**src/rtl/sensor_conditioner_pkg.sv**
```systemverilog
// Shared constants, counter widths and plausibility FSM encodings for the
// float-switch sensor conditioner.
package sensor_conditioner_pkg;

   localparam int DEB_LEN_DEF   = 4;
   localparam int FAULT_LEN_DEF = 8;
   localparam int DEB_CNT_W     = 4;
   localparam int FAULT_CNT_W   = 8;

   typedef enum logic [1:0] {
      ST_OK      = 2'b00,
      ST_SUSPECT = 2'b01,
      ST_FAULT   = 2'b10
   } state_t;

endpackage

```
**src/rtl/sensor_conditioner_if.sv**
```systemverilog
// Sensor-side bundle: raw float-switch levels in, conditioned levels, fault
// flag and FSM debug state out.
interface sensor_conditioner_if;
   import sensor_conditioner_pkg::*;

   // Level signals only, no handshake: the raw inputs are free-running
   // asynchronous levels and the outputs are valid on every cycle.
   logic   I_raw;
   logic   S_raw;
   logic   I;
   logic   S;
   logic   fault;
   state_t dbg_state;

   modport master (output I_raw, output S_raw,
                   input  I, input S, input fault, input dbg_state);
   modport slave  (input  I_raw, input S_raw,
                   output I, output S, output fault, output dbg_state);
endinterface

```
**src/rtl/sensor_conditioner_debounce_filter.sv**
```systemverilog
// Two-flop synchronizer followed by a saturating run-length debouncer; the
// output only follows a level that has been stable for DEB_LEN cycles.
module debounce_filter
   import sensor_conditioner_pkg::*;
#(
   parameter int DEB_LEN = DEB_LEN_DEF
) (
   input  logic clk,
   input  logic R,
   input  logic d_raw,
   output logic q
);

   logic                 sync1_q, sync2_q;
   logic                 q_q, q_d;
   logic [DEB_CNT_W-1:0] cnt_q, cnt_d;

   always_comb begin
      cnt_d = '0;
      q_d   = q_q;
      // Counter measures the current run of disagreement with the output.
      if (sync2_q != q_q) begin
         if (cnt_q == DEB_CNT_W'(DEB_LEN - 1)) begin
            q_d   = sync2_q;
            cnt_d = '0;
         end else if (cnt_q != '1) begin
            cnt_d = cnt_q + DEB_CNT_W'(1);
         end else begin
            cnt_d = cnt_q;
         end
      end
   end

   always_ff @(posedge clk) begin
      if (R) begin
         sync1_q <= 1'b0;
         sync2_q <= 1'b0;
         cnt_q   <= '0;
         q_q     <= 1'b0;
      end else begin
         sync1_q <= d_raw;
         sync2_q <= sync1_q;
         cnt_q   <= cnt_d;
         q_q     <= q_d;
      end
   end

   assign q = q_q;

endmodule

```
**src/rtl/sensor_conditioner.sv**
```systemverilog
// Debounces both float switches and latches a fault when the upper switch
// reads wet while the lower reads dry for FAULT_LEN consecutive cycles.
module sensor_conditioner
   import sensor_conditioner_pkg::*;
#(
   parameter int DEB_LEN   = DEB_LEN_DEF,
   parameter int FAULT_LEN = FAULT_LEN_DEF
) (
   input  logic                 clk,
   input  logic                 R,
   sensor_conditioner_if.slave  bus
);

   logic                   filt_i, filt_s;
   logic                   implausible;
   state_t                 state_q;
   logic [FAULT_CNT_W-1:0] fcnt_q;
   logic                   fault_q;

   debounce_filter #(.DEB_LEN(DEB_LEN)) u_filt_i (
      .clk   (clk),
      .R     (R),
      .d_raw (bus.I_raw),
      .q     (filt_i)
   );

   debounce_filter #(.DEB_LEN(DEB_LEN)) u_filt_s (
      .clk   (clk),
      .R     (R),
      .d_raw (bus.S_raw),
      .q     (filt_s)
   );

   assign implausible = filt_s && !filt_i;

   // fcnt_q holds the number of consecutive implausible cycles seen so far.
   always_ff @(posedge clk) begin
      if (R) begin
         state_q <= ST_OK;
         fcnt_q  <= '0;
         fault_q <= 1'b0;
      end else begin
         case (state_q)
            ST_OK: begin
               if (implausible) begin
                  state_q <= ST_SUSPECT;
                  fcnt_q  <= FAULT_CNT_W'(1);
               end
            end
            ST_SUSPECT: begin
               if (!implausible) begin
                  state_q <= ST_OK;
                  fcnt_q  <= '0;
               end else if (fcnt_q == FAULT_CNT_W'(FAULT_LEN - 1)) begin
                  state_q <= ST_FAULT;
                  fcnt_q  <= '0;
                  fault_q <= 1'b1;
               end else begin
                  fcnt_q  <= fcnt_q + FAULT_CNT_W'(1);
               end
            end
            ST_FAULT: begin
               state_q <= ST_FAULT;
            end
            default: begin
               state_q <= ST_OK;
               fcnt_q  <= '0;
               fault_q <= 1'b0;
            end
         endcase
      end
   end

   // Forcing both levels low makes the pump controller run both pumps.
   assign bus.I         = fault_q ? 1'b0 : filt_i;
   assign bus.S         = fault_q ? 1'b0 : filt_s;
   assign bus.fault     = fault_q;
   assign bus.dbg_state = state_q;

endmodule

```
**src/flat_wrapper.sv**
```systemverilog
// flat-port wrapper written by rule: the top's interface ports become plain ports
module sensor_conditioner_flat import sensor_conditioner_pkg::*;
#(
   parameter int DEB_LEN   = DEB_LEN_DEF,
   parameter int FAULT_LEN = FAULT_LEN_DEF
)
  (clk, R, bus_I_raw, bus_S_raw, bus_I, bus_S, bus_fault, bus_dbg_state);
  sensor_conditioner_if bus_i ();
  input  logic clk;
  input  logic R;
  input wire logic [$bits(bus_i.I_raw)-1:0] bus_I_raw;
  input wire logic [$bits(bus_i.S_raw)-1:0] bus_S_raw;
  output wire logic [$bits(bus_i.I)-1:0] bus_I;
  output wire logic [$bits(bus_i.S)-1:0] bus_S;
  output wire logic [$bits(bus_i.fault)-1:0] bus_fault;
  output wire logic [$bits(bus_i.dbg_state)-1:0] bus_dbg_state;
  assign bus_i.I_raw = bus_I_raw;
  assign bus_i.S_raw = bus_S_raw;
  assign bus_I = bus_i.I;
  assign bus_S = bus_i.S;
  assign bus_fault = bus_i.fault;
  assign bus_dbg_state = bus_i.dbg_state;
  sensor_conditioner #(.DEB_LEN(DEB_LEN), .FAULT_LEN(FAULT_LEN)) u_core (.clk(clk), .R(R), .bus(bus_i));
endmodule
```
**config.mk**
```make
export PLATFORM = ihp-sg13g2
export DESIGN_NAME = sensor_conditioner_flat
export DESIGN_NICKNAME = d
export VERILOG_FILES = /design/src/rtl/sensor_conditioner_pkg.sv /design/src/rtl/sensor_conditioner_if.sv /design/src/rtl/sensor_conditioner_debounce_filter.sv /design/src/rtl/sensor_conditioner.sv /design/src/flat_wrapper.sv
export SDC_FILE = /design/constraint.sdc
export NUM_CORES = 1
export LEC_CHECK = 0
export ABC_AREA = 1
export BUFFER_PORTS_ARGS = -buffer_cell sg13g2_buf_4
export CAP_MARGIN = 25
export CORE_MARGIN = 22
export CORE_UTILIZATION = 40
export CTS_CLUSTER_SIZE = 6
export DETAILED_ROUTE_END_ITERATION = 10
export GPL_TIMING_DRIVEN = 0
export SYNTH_ARGS = -nofsm -noshare
export SYNTH_HDL_FRONTEND = slang
export SYNTH_SLANG_ARGS = --single-unit
```
**constraint.sdc**
```tcl
create_clock -name clk -period 1.5 [get_ports clk]
set_input_delay 0.15 -clock clk [delete_from_list [all_inputs] [get_ports clk]]
set_output_delay 0.15 -clock clk [all_outputs]
set_load 0.02 [all_outputs]
```
**Word level (Yosys, flattened, before mapping)**

Index checks and enable logic that the tools add are counted.

- Flip-flop bits (word level): 25
- Latch bits: 0
- Memory bits (writable): 0
- ROM bits: 0
- Bits of input ports: 4
- Memories kept: 0

- $add $sub $neg: 3
- $mul: 0
- Div/mod/pow operators: 0
- Order comparisons: 0
- Equality and inequality tests: 13
- Shift operators: 0
- Mux-type cells: 13
- Bitwise gates (word level): 4
- Reductions and logical operators: 11

Operators by type and width:

| operator | count |
|---|---|
| two-way mux 8 bit | 3 |
| case mux 8 bit (3 select lines) | 1 |
| adder 4 x 1 -> 4 bit, second input constant | 2 |
| adder 8 x 1 -> 8 bit, second input constant | 1 |
| == test 4 x 2 -> 1 bit, second input constant | 2 |
| == test 8 x 3 -> 1 bit, second input constant | 1 |
| != test 4 bit, second input constant | 2 |
| AND reduction 2 bit | 4 |
| two-way mux 2 bit | 3 |
| != test 2 x 1 -> 1 bit, second input constant | 3 |
| case mux 2 bit (3 select lines) | 1 |
| OR reduction 3 bit | 2 |
| two-way mux 1 bit | 4 |
| NOT 1 bit | 4 |
| != test 3 bit, second input constant | 1 |
| AND reduction 3 bit | 1 |
| == test 2 x 1 -> 1 bit, second input constant | 1 |
| == test 2 bit, second input constant | 1 |
| zero test 2 bit | 1 |
| != test 1 bit | 2 |
| case mux 1 bit (2 select lines) | 1 |
| OR reduction 2 bit | 1 |
| logical AND 1 bit | 1 |
| zero test 1 bit | 1 |

**Longest topological paths before layout**

Gate-level depths: netlist of the first run.

- Word-level depth: 4
- Depth in mapped cells: 7

**Hierarchy**

From an unflattened synthesis of the first run, not the netlist that was laid out.

- Cell total of the unflattened synthesis: 172
- Area total of the unflattened synthesis: 2451.3 um2

By module, submodules not included:

| module | times used | cells an instance | area an instance (um2) | seq. area each (um2) |
|---|---|---|---|---|
| debounce_filter | 2 | 39 | 622.3 | 342.9 |
| sensor_conditioner | 1 | 94 | 1206.6 | 538.9 |

**Worst setup path before layout of the first run**

OpenSTA, ideal clock, no wires.

- Path kind: reg2reg
- Start: register u_core.state_q[0], in the netlist u_core.bus.dbg_state[0]
- End: register u_core.fcnt_q[5]
- Setup time: 122 ps
- Arrival time: 701 ps
- Setup slack: 677 ps
- Stages on the path, launching flop included: 7
- Buffers on the path: 0
- Cells stage by stage: dfrbpq_1 > nand2_2 > nor2_2 > inv_2 > a21oi_2 > nand2_1 > a21oi_2

- Word-level cells in the longest chain between the ends: 3

Ends and longest elaborated chain:

| element | RTL line | source |
|---|---|---|
| start: declaration | sensor_conditioner.sv:16 | `state_t state_q;` |
| start signal: assignment | sensor_conditioner.sv:39 | `state_q <= ST_OK;` |
| start signal: assignment | sensor_conditioner.sv:46 | `state_q <= ST_SUSPECT;` |
| start signal: assignment | sensor_conditioner.sv:52 | `state_q <= ST_OK;` |
| zero test 2 bit or == test 2 bit (tied branches) | sensor_conditioner.sv:43 | `case (state_q)` |
| != test 2 x 1 -> 1 bit (no line) or NOT 1 bit (tied branches) | n/a |  |
| AND reduction 2 bit (no line) | n/a |  |
| end signal: assignment | sensor_conditioner.sv:59 | `fcnt_q <= fcnt_q + FAULT_CNT_W'(1);` |
| end: declaration | sensor_conditioner.sv:17 | `logic [FAULT_CNT_W-1:0] fcnt_q;` |

Several ways; a longest one is shown, not always the timed one.
A chain may end at the register's enable or synchronous reset.

**Final worst setup path of the first run**

- Start: register u_core.state_q[1], in the netlist u_core.bus.dbg_state[1]
- End: register u_core.fcnt_q[5]

The elaborated chain is that of the path after synthesis.

==> results of run 1 <==
[synth_stat cells (all sizes together)]
library cell,count
a22oi,1
a21oi,20
nand3,7
nor2b,9
nor3,6
nand2,21
o21ai,6
nor2,19
nand2b,1
dfrbpq,25
xnor2,4
inv,23
and3,1
buf,1
tiehi,1
[registers in the layout, summed over array words and instances (netlist names)]
name                     flops
u_core.u_filt_i.q            1
u_core.u_filt_s.cnt_q        4
u_core.u_filt_s.q            1
u_core.fcnt_q                8
u_core.bus.dbg_state         2
u_core.bus.fault             1
u_core.u_filt_i.sync1_q      1
u_core.u_filt_s.sync2_q      1
u_core.u_filt_i.cnt_q        4
u_core.u_filt_i.sync2_q      1
u_core.u_filt_s.sync1_q      1
[worst max-delay path by stage]
stage | startpoint | endpoint | slack (ns) | cells past startpoint
6_report | u_core.bus.dbg_state[1] | u_core.fcnt_q[5] | 0.60 | 7
5_1_grt | u_core.bus.dbg_state[1] | u_core.fcnt_q[5] | 0.51 | 7
4_1_cts | u_core.bus.dbg_state[1] | u_core.fcnt_q[5] | 0.59 | 7
3_5_place_dp | R | u_core.fcnt_q[3] | 0.56 | 6
3_3_place_gp | u_core.u_filt_i.q | u_core.fcnt_q[5] | 0.65 | 7
2_1_floorplan | u_core.bus.dbg_state[0] | u_core.fcnt_q[5] | 0.68 | 6
[logic make-up (layout without fill, tap and decap cells)]
family	after synthesis	after routing	share of synthesized area
simple gates	64	64	0.249
compound gates	27	27	0.118
xor+xnor	4	4	0.0255
other cells	1	25	0.00319
buf+inv	24	41	0.0662
flops	25	25	0.538
[area by class of cell]
| class | count | area, um2 |
|---|---|---|
| flip-flops and latches | 25 | 1220 |
| tie cells | 25 | 181 |
| clock inverters | 3 | 16.3 |
| multi-input cells | 95 | 893 |
| fillers | 312 | 2720 |
| repair buffers | 9 | 123 |
| plain buffers | 1 | 14.5 |
| inverters | 23 | 136 |
| clock buffers | 5 | 72.6 |
[worst register-to-register path, stage by stage (launching register included)]
cell and delay, ns:
dfrbpq_1 0.22, inv_2 0.06, nand2_2 0.05, nor2_2 0.16, inv_2 0.07, a21oi_2 0.08
nand2_1 0.07, a21oi_2 0.06
[per-layer routing]
| layer | routed length [um] | up-vias |
|---|---|---|
| Metal4 | 75 | 0 |
| Metal1 | - | 540 |
| Metal5 | 0 | - |
| Metal2 | 1780 | 409 |
| Metal3 | 1400 | 20 |
[power breakdown]
group | switching, uW | total, uW | internal [uW]
logic | 16.6 | 26.9 | 10.3
clock network | 140 | 269 | 129
registers | 1.85 | 907 | 905
[metrics by stage]
step / cell area, um2 / setup WS, ns / util / hold slack (ns)
2_1_floorplan: 2450 / 0.677 / - / 0.240
3_3_place_gp: 2570 / 0.646 / 0.477 / 0.248
3_5_place_dp: 2570 / 0.564 / 0.478 / 0.249
4_1_cts: 2660 / 0.591 / 0.495 / 0.0967
5_1_grt: 2660 / 0.514 / 0.495 / 0.0861
6_report: 2660 / 0.603 / 0.495 / 0.104
==> run_results.csv, run 1 <==
group,metric,value,unit
worst_setup_path,worst-path-buf-inv,2,
layout,area_delta_synth_final,17.0,%
synth,syn_area,0.00228,mm2
die,initial_core_util,0.423,
min_path,hold_path.class,"primary input to flop",
clocking,cts_resized,0,
clocking,insertion_delay,0.19,ns
worst_setup_path,crit_chain,"inv_2 -> nand2_2 -> nor2_2 -> inv_2 -> a21oi_2 -> nand2_1 -> a21oi_2",
synth,yosys.area.top_type_share,0.538,
synth,syn_inst,145,
sta,rsz0062_at_grt,"false",
synth,yosysSeqAreaShare,0.538,
worst_setup_path,crit_required,1.57,ns
clocking,cts_buffer_depth,2,
global_route,grt_max_degree,9,
layout,num_antenna_cells,0,
worst_setup_path,r2r_end,"u_core.fcnt_q[5]",
drt,drt-pass1-iter-count,4,
synth,synth_area_leaders,"dfrbpq_1 54%, a21oi_1 6.4%, nand2_1 5.1%",
global_route,metal4_usage,0,
power_and_ir_drop,fin_total_pwr,1200,uW
global_route,grt_pass1_vias,929,
synth,synth-seq-cells,25,
worst_setup_path,slowest_delay,0.22,ns
clocking,cts_tree,"built",
synth,syn_area_per_cell,15.7,um2
layout,fin_nets,189,
place,placed_cells,178,
synth,synth_top_area_cell,"dfrbpq_1",
sta,maxSlewViolCount,0,
die,die_w,119,um
global_route,antenna_found_initial,0,
worst_setup_path,cpMaxStageDelayCell,"dfrbpq_1",
sta,setup_violations,0,
global_route,grtUsagemetal3,0.0528,
layout,fin_cells,186,
worst_setup_path,r2r_cells,7,
die,ioPinCount,9,
layout,layout_common_cells,"25 x dfrbpq_1, 25 x tiehi, 22 x inv_1",
die,nWellTaps,0,
status,status,"completed",
clocking,cts-root-buf,"buf_4",
global_route,metal2_usage,0.0877,
synth,synth_warnings,1,
sta,period_share,0.598,
clocking,clock-sinks,25,
drt,totalWireLength,3250,um
synth,synth.distinct_cells,22,
worst_setup_path,crit_family,"simple AND/OR/NAND/NOR gates",
sta,fin_tns_setup,0,ns
clocking,cts_max_level,2,
worst_setup_path,rr_startpoint,"u_core.bus.dbg_state[1]",
global_route,grt_pass1_wl,5370,um
sta,skew,0.00299,ns
die,rows,19,
clocking,post-cts-setup-buffer-count,0,
global_route,grt_overflow,0,
die,die_h,119,um
drt,viasPerCell,5.21,
worst_setup_path,path_class,"flop to flop",
place,hpwlAfterDp,2590,um
sta,drv_fanout,0,
sta,hold_viol_final,0,
clocking,numCtsBuffers,5,
sta,tightest_slew,0.210,ns
layout,drive_gt1_frac,0.188,
drt,wl_per_cell,17.5,um
clocking,holdBufCountCts,0,
global_route,grtUsageTotal,0.0340,
place,place_congestion,0.478,
min_path,hold_depth,2,
sta,maxSlewHeadroom,0.916,
worst_setup_path,reg2reg_slack,0.60,ns
drt,drtIter0Drc,16,
die,fp.coreArea,0.00538,mm2
worst_setup_path,worst_setup_path_end_kind,"flop",
min_path,whs_endpoint,"u_core.u_filt_s.sync1_q",
worst_setup_path,crit_arrival,0.97,ns
die,die_area,0.0143,mm2
drt,vias,969,
power_and_ir_drop,ir_drop,4.65,mV
flow_run,max_cap_violations,0,
sta,fmax,1.12,GHz
worst_setup_path,cp-start-kind,"flop",
drt,drc,0,
clocking,clkSlewWorstSetupHoldPaths,0.04,ns
sta,fin_crit,0.897,ns
worst_setup_path,crit_path_max_fanout,8,
power_and_ir_drop,power_density,452,mW/mm2
power_and_ir_drop,leakage,0.180,uW
global_route,busiest_layer,"Metal2",
place,portBuffers,8,
drt,final_antenna_net_count,0,
min_path,holdCritStartpoint,"bus_S_raw",
(Power assumes the default switching activity.)
==> run 2: changes to the inputs <==
==> constraint.sdc (replaced) <==
create_clock -name clk -period 0.8 [get_ports clk]
set_input_delay 0.08 -clock clk [delete_from_list [all_inputs] [get_ports clk]]
set_output_delay 0.08 -clock clk [all_outputs]
set_load 0.02 [all_outputs]
==> run_results.csv, run 2 (synthesized netlist as in run 1, its figures left out) <==
group,metric,value,unit
worst_setup_path,cp-start-kind,"flop",
sta,maxSlewViolCount,0,
clocking,numCtsBuffers,5,
clocking,insertion_delay,0.19,ns
drt,totalWireLength,3430,um
place,portBuffers,8,
sta,fmax,1.19,GHz
drt,highest_layer,"Metal4",
clocking,clkSlewWorstSetupHoldPaths,0.05,ns
sta,tightest_slew,0.169,ns
layout,n_fill_cell,320,
clocking,cts-root-buf,"buf_4",
layout,drive_gt1_frac,0.284,
drt,final_antenna_net_count,0,
power_and_ir_drop,leakage,0.164,uW
min_path,holdCritStartpoint,"bus_I_raw",
place,placed_area,0.00258,mm2
die,ioPinCount,9,
status,status,"complete, but fails checks",
clocking,cts_max_level,2,
global_route,antenna_found_initial,0,
sta,drv_fanout,0,
worst_setup_path,crit_arrival,0.91,ns
worst_setup_path,path_class,"flop to flop",
clocking,clock-sinks,25,
sta,setup_violations,10,
die,nWellTaps,0,
layout,area_delta_synth_final,28.2,%
sta,maxSlewHeadroom,0.933,
layout,fin_nets,211,
power_and_ir_drop,ir_drop,7.40,mV
place,place_congestion,0.481,
die,rows,19,
global_route,grt_max_degree,9,
layout,post-route-cell-area,0.00292,mm2
place,hpwlAfterDp,2510,um
layout,layout_commonest_cell,"tiehi",
drt,wl_metal4,60,um
layout,num_antenna_cells,0,
place,place_ws,-0.0866,ns
global_route,grt_pass1_wl,5830,um
status,violations,"setup timing",
layout,top_register,"u_core.fcnt_q",
min_path,hold_path.class,"primary input to flop",
die,initial_core_util,0.423,
sta,period_share,1.05,
worst_setup_path,crit_path_max_fanout,6,
drt,wl_per_cell,16.5,um
sta,fin_crit,0.837,ns
worst_setup_path,cp-startpoint,"u_core.bus.dbg_state[1]",
drt,vias,1008,
worst_setup_path,crit_required,0.87,ns
drt,drt-pass1-iter-count,4,
die,die_w,119,um
die,fp.coreArea,0.00538,mm2
sta,rsz0062_at_grt,"true",
drt,dr_wl_metal3,1430,um
worst_setup_path,cpMaxStageDelayCell,"dfrbpq_2",
layout,largest_reg_flops,8,
clocking,cts_tree,"built",
layout,layout_common_cells,"25 x tiehi, 22 x inv_1, 21 x buf_1",
die,die_area,0.0143,mm2
global_route,grt_pass1_vias,1063,
clocking,cts_buffer_depth,2,
die,die_h,119,um
worst_setup_path,rr_startpoint,"u_core.bus.dbg_state[1]",
clocking,holdBufCountCts,0,
power_and_ir_drop,power_density,774,mW/mm2
global_route,grtUsageTotal,0.0366,
drt,metal2Wirelength,1950,um
worst_setup_path,slowest_delay,0.21,ns
sta,skew,0.00401,ns
flow_run,max_cap_violations,0,
worst_setup_path,crit_chain,"inv_4 -> nand2_2 -> nor2_2 -> inv_2 -> a21oi_2 -> nand2_2 -> a21oi_2",
worst_setup_path,worst_setup_path_end_kind,"flop",
drt,drc,0,
layout,reg_top3,"u_core.fcnt_q x8, u_core.u_filt_i.cnt_q x4, u_core.u_filt_s.cnt_q x4",
global_route,grt_overflow,0,
drt,drtIter0Drc,33,
drt,viasPerCell,4.85,
sta,setup_ws,-0.0369,ns
sta,hold_viol_final,0,
[run 2: what timing repair did]
item | CTS | global route
endpoints found under the setup margin | 11 | 17
setup buffers | 19 | 4
pin swaps | 12 | 6
resized for setup | 12 | 10
[run 2: cell type report]
class                   instances  area, um2  area share
flip-flops and latches         25       1240       0.425
multi-input cells              95        958       0.328
repair buffers                 31        296       0.101
tie cells                      25        181      0.0622
inverters                      23        140      0.0479
clock buffers                   5       72.6      0.0249
clock inverters                 3       16.3     0.00560
plain buffers                   1       14.5     0.00498
[run 2: power by group]
part	switching [uW]	internal, uW
sequential	3.74	1700
clock	261	242
combinational	32.1	20.3
total	297	1960
[run 2: routing by layer]
layer	vias up	GRT usage
Metal5	-	0
Metal4	0	0
Metal3	12	0.0566
Metal2	417	0.0944
Metal1	579	-
[run 2: path summary, 6_finish.rpt]
| check | slack [ns] | cells after the start | to |
|---|---|---|---|
| setup / recovery | -0.04 | 7 | u_core.fcnt_q[4] |
| hold / removal | 0.04 | 2 | u_core.u_filt_i.sync1_q |
| setup reg to reg | -0.04 | 7 | u_core.fcnt_q[4] |
| hold reg to reg | 0.26 | 1 | u_core.u_filt_s.sync2_q |
[run 2: critical path, delay by kind of cell, from the launching register on]
kind | cells | cell delay (ns)
flip-flops | 1 | 0.21
AO/OA/AOI/OAI | 2 | 0.15
buffers and inverters | 2 | 0.10
AND/OR/NAND/NOR | 3 | 0.27
[run 2: through the flow]
| step | std cells | utilization | total power (uW) | hold WS, ns | TNS (ns) |
|---|---|---|---|---|---|
| 5_1_grt | 208 | 0.543 | 2340 | 0.0266 | -0.976 |
| 4_1_cts | 205 | 0.529 | 2290 | 0.0312 | -0.158 |
| 6_report | 208 | 0.543 | 2260 | 0.0404 | -0.235 |
| 3_5_place_dp | 178 | 0.479 | 1770 | 0.234 | -0.779 |
| 2_1_floorplan | 169 | - | 1760 | 0.170 | 0 |
| 3_3_place_gp | 177 | 0.478 | 1770 | 0.233 | -0.307 |
==> run 3: changes to the inputs <==
--- a/config.mk
+++ b/config.mk
@@ -13,6 +13,7 @@
 export CTS_CLUSTER_SIZE = 6
 export DETAILED_ROUTE_END_ITERATION = 10
 export GPL_TIMING_DRIVEN = 0
+export SKIP_CTS_REPAIR_TIMING = 1
 export SYNTH_ARGS = -nofsm -noshare
 export SYNTH_HDL_FRONTEND = slang
 export SYNTH_SLANG_ARGS = --single-unit
==> run_results.csv, run 3 (synthesized netlist as in run 1, its figures left out) <==
group,metric,value,unit
status,status,"complete, but fails checks",
status,violations,"setup timing",
layout,layout_common_cells,"25 x tiehi, 22 x inv_1, 18 x buf_1, 18 x dfrbpq_1, 16 x a21oi_1",
global_route,grtUsagemetal3,0.0513,
place,placed_area,0.00258,mm2
layout,num_antenna_cells,0,
sta,hold_viol_final,0,
worst_setup_path,worst_setup_path_end_kind,"flop",
die,die_h,119,um
sta,setup_ws,-0.0882,ns
drt,drt-pass1-iter-count,4,
power_and_ir_drop,leakage,0.167,uW
clocking,numCtsBuffers,5,
worst_setup_path,cp-start-kind,"flop",
place,hpwlAfterDp,2510,um
global_route,busiest_layer,"Metal2",
layout,top_register,"u_core.fcnt_q",
global_route,metal2_usage,0.0850,
worst_setup_path,crit_top_cell,"nand2_1",
clocking,cts-root-buf,"buf_4",
die,initial_core_util,0.423,
min_path,whs_endpoint,"u_core.u_filt_i.sync1_q",
worst_setup_path,crit_arrival,0.97,ns
clocking,cts_max_level,2,
place,place_congestion,0.481,
min_path,hold_path.class,"primary input to flop",
clocking,clkSlewWorstSetupHoldPaths,0.05,ns
global_route,grt_pass1_vias,949,
global_route,grtUsageTotal,0.0330,
drt,drc,0,
sta,tightest_slew,0.206,ns
die,fp.coreArea,0.00538,mm2
drt,wl_per_cell,16.4,um
sta,fin_crit,0.888,ns
drt,vias,1007,
sta,rsz0062_at_grt,"true",
layout,fin_nets,206,
layout,reg_top3,"u_core.fcnt_q x8, u_core.u_filt_i.cnt_q x4, u_core.u_filt_s.cnt_q x4",
worst_setup_path,crit_family,"simple AND/OR/NAND/NOR gates",
sta,fmax,1.13,GHz
power_and_ir_drop,ir_drop,3.99,mV
layout,layout_commonest_cell,"tiehi",
drt,viasPerCell,4.96,
worst_setup_path,crit_chain,"nand2_1 -> nor2b_1 -> nand3_1 -> nand2_1 -> nand2_1 -> nor2b_1 -> nor2_1",
worst_setup_path,crit_path_max_fanout,4,
worst_setup_path,worst-path-buf-inv,0,
global_route,antenna_found_initial,0,
clocking,cts_buffer_depth,2,
flow_run,max_cap_violations,0,
worst_setup_path,crit_required,0.88,ns
sta,maxSlewViolCount,0,
sta,skew,0.00348,ns
global_route,grt_max_degree,9,
global_route,grt_pass1_wl,5240,um
layout,fin_cells,203,
drt,drtIter0Drc,41,
worst_setup_path,cpMaxStageDelayCell,"dfrbpq_1",
worst_setup_path,path_class,"flop to flop",
die,ioPinCount,9,
sta,period_share,1.11,
place,portBuffers,8,
layout,post-route-util,0.526,
clocking,insertion_delay,0.19,ns
worst_setup_path,r2r_end,"u_core.fcnt_q[7]",
place,placed_cells,178,
worst_setup_path,r2r_cells,7,
worst_setup_path,slowest_delay,0.23,ns
sta,setup_violations,10,
layout,area_delta_synth_final,24.4,%
sta,drv_fanout,0,
die,rows,19,
min_path,hold_depth,2,
die,die_area,0.0143,mm2
power_and_ir_drop,power_density,797,mW/mm2
global_route,grt_overflow,0,
drt,totalWireLength,3330,um
global_route,metal4_usage,0,
worst_setup_path,reg2reg_slack,-0.09,ns
clocking,cts_tree,"built",
clocking,clock-sinks,25,
layout,largest_reg_flops,8,
sta,maxSlewHeadroom,0.918,
layout,post-route-cell-area,0.00283,mm2
die,die_w,119,um
layout,drive_gt1_frac,0.241,
drt,final_antenna_net_count,0,
power_and_ir_drop,fin_total_pwr,2260,uW
min_path,holdCritStartpoint,"bus_I_raw",
die,nWellTaps,0,
worst_setup_path,rr_startpoint,"u_core.fcnt_q[4]",
## run 3: changes by cell type in the layout (fill, tap and decap cells not counted), moves of 2 or more
cell     delta
buf_1       -3
a21oi_1     +2
a21oi_2     -2
nor3_1      +2
nor3_2      -2
buf_2       -2
## run 3: worst max-delay path by stage
stage | from | endpoint | slack, ns | cells after the start
floorplan | u_core.bus.dbg_state[1] | u_core.fcnt_q[5] | 0.008 | 7
global placement | u_core.u_filt_i.q | u_core.fcnt_q[5] | -0.07 | 7
detailed placement | u_core.u_filt_i.q | u_core.fcnt_q[5] | -0.09 | 7
CTS | u_core.u_filt_i.q | u_core.fcnt_q[5] | -0.11 | 7
global route | u_core.fcnt_q[4] | u_core.fcnt_q[7] | -0.16 | 7
finish | u_core.fcnt_q[4] | u_core.fcnt_q[7] | -0.09 | 7
## run 3: layout make-up
type | count | area (um2)
repair buffers | 26 | 247
multi-input cells | 95 | 922
clock buffers | 5 | 72.6
plain buffers | 1 | 14.5
flip-flops and latches | 25 | 1240
inverters | 23 | 140
tie cells | 25 | 181
clock inverters | 3 | 16.3
fillers | 330 | 2550
## run 3: power by group
| part | internal (uW) | switching [uW] |
|---|---|---|
| Clock | 242 | 259 |
| Combinational | 20.2 | 31.9 |
| Sequential | 1700 | 3.75 |
## run 3: layer usage
metal	up-vias	routed length, um	share of wire
Metal2	428	1890	0.57
Metal1	569	-	-
Metal5	-	0	0
Metal3	10	1410	0.42
Metal4	0	25	0.0075
## run 3: metrics by stage
step / setup TNS [ns] / setup slack [ns] / hold WS (ns)
floorplan: 0 / 0.00756 / 0.170
global placement: -0.307 / -0.0670 / 0.233
detailed placement: -0.779 / -0.0866 / 0.234
CTS: -0.666 / -0.109 / 0.0312
global route: -1.13 / -0.161 / 0.0263
finish: -0.444 / -0.0882 / 0.0401
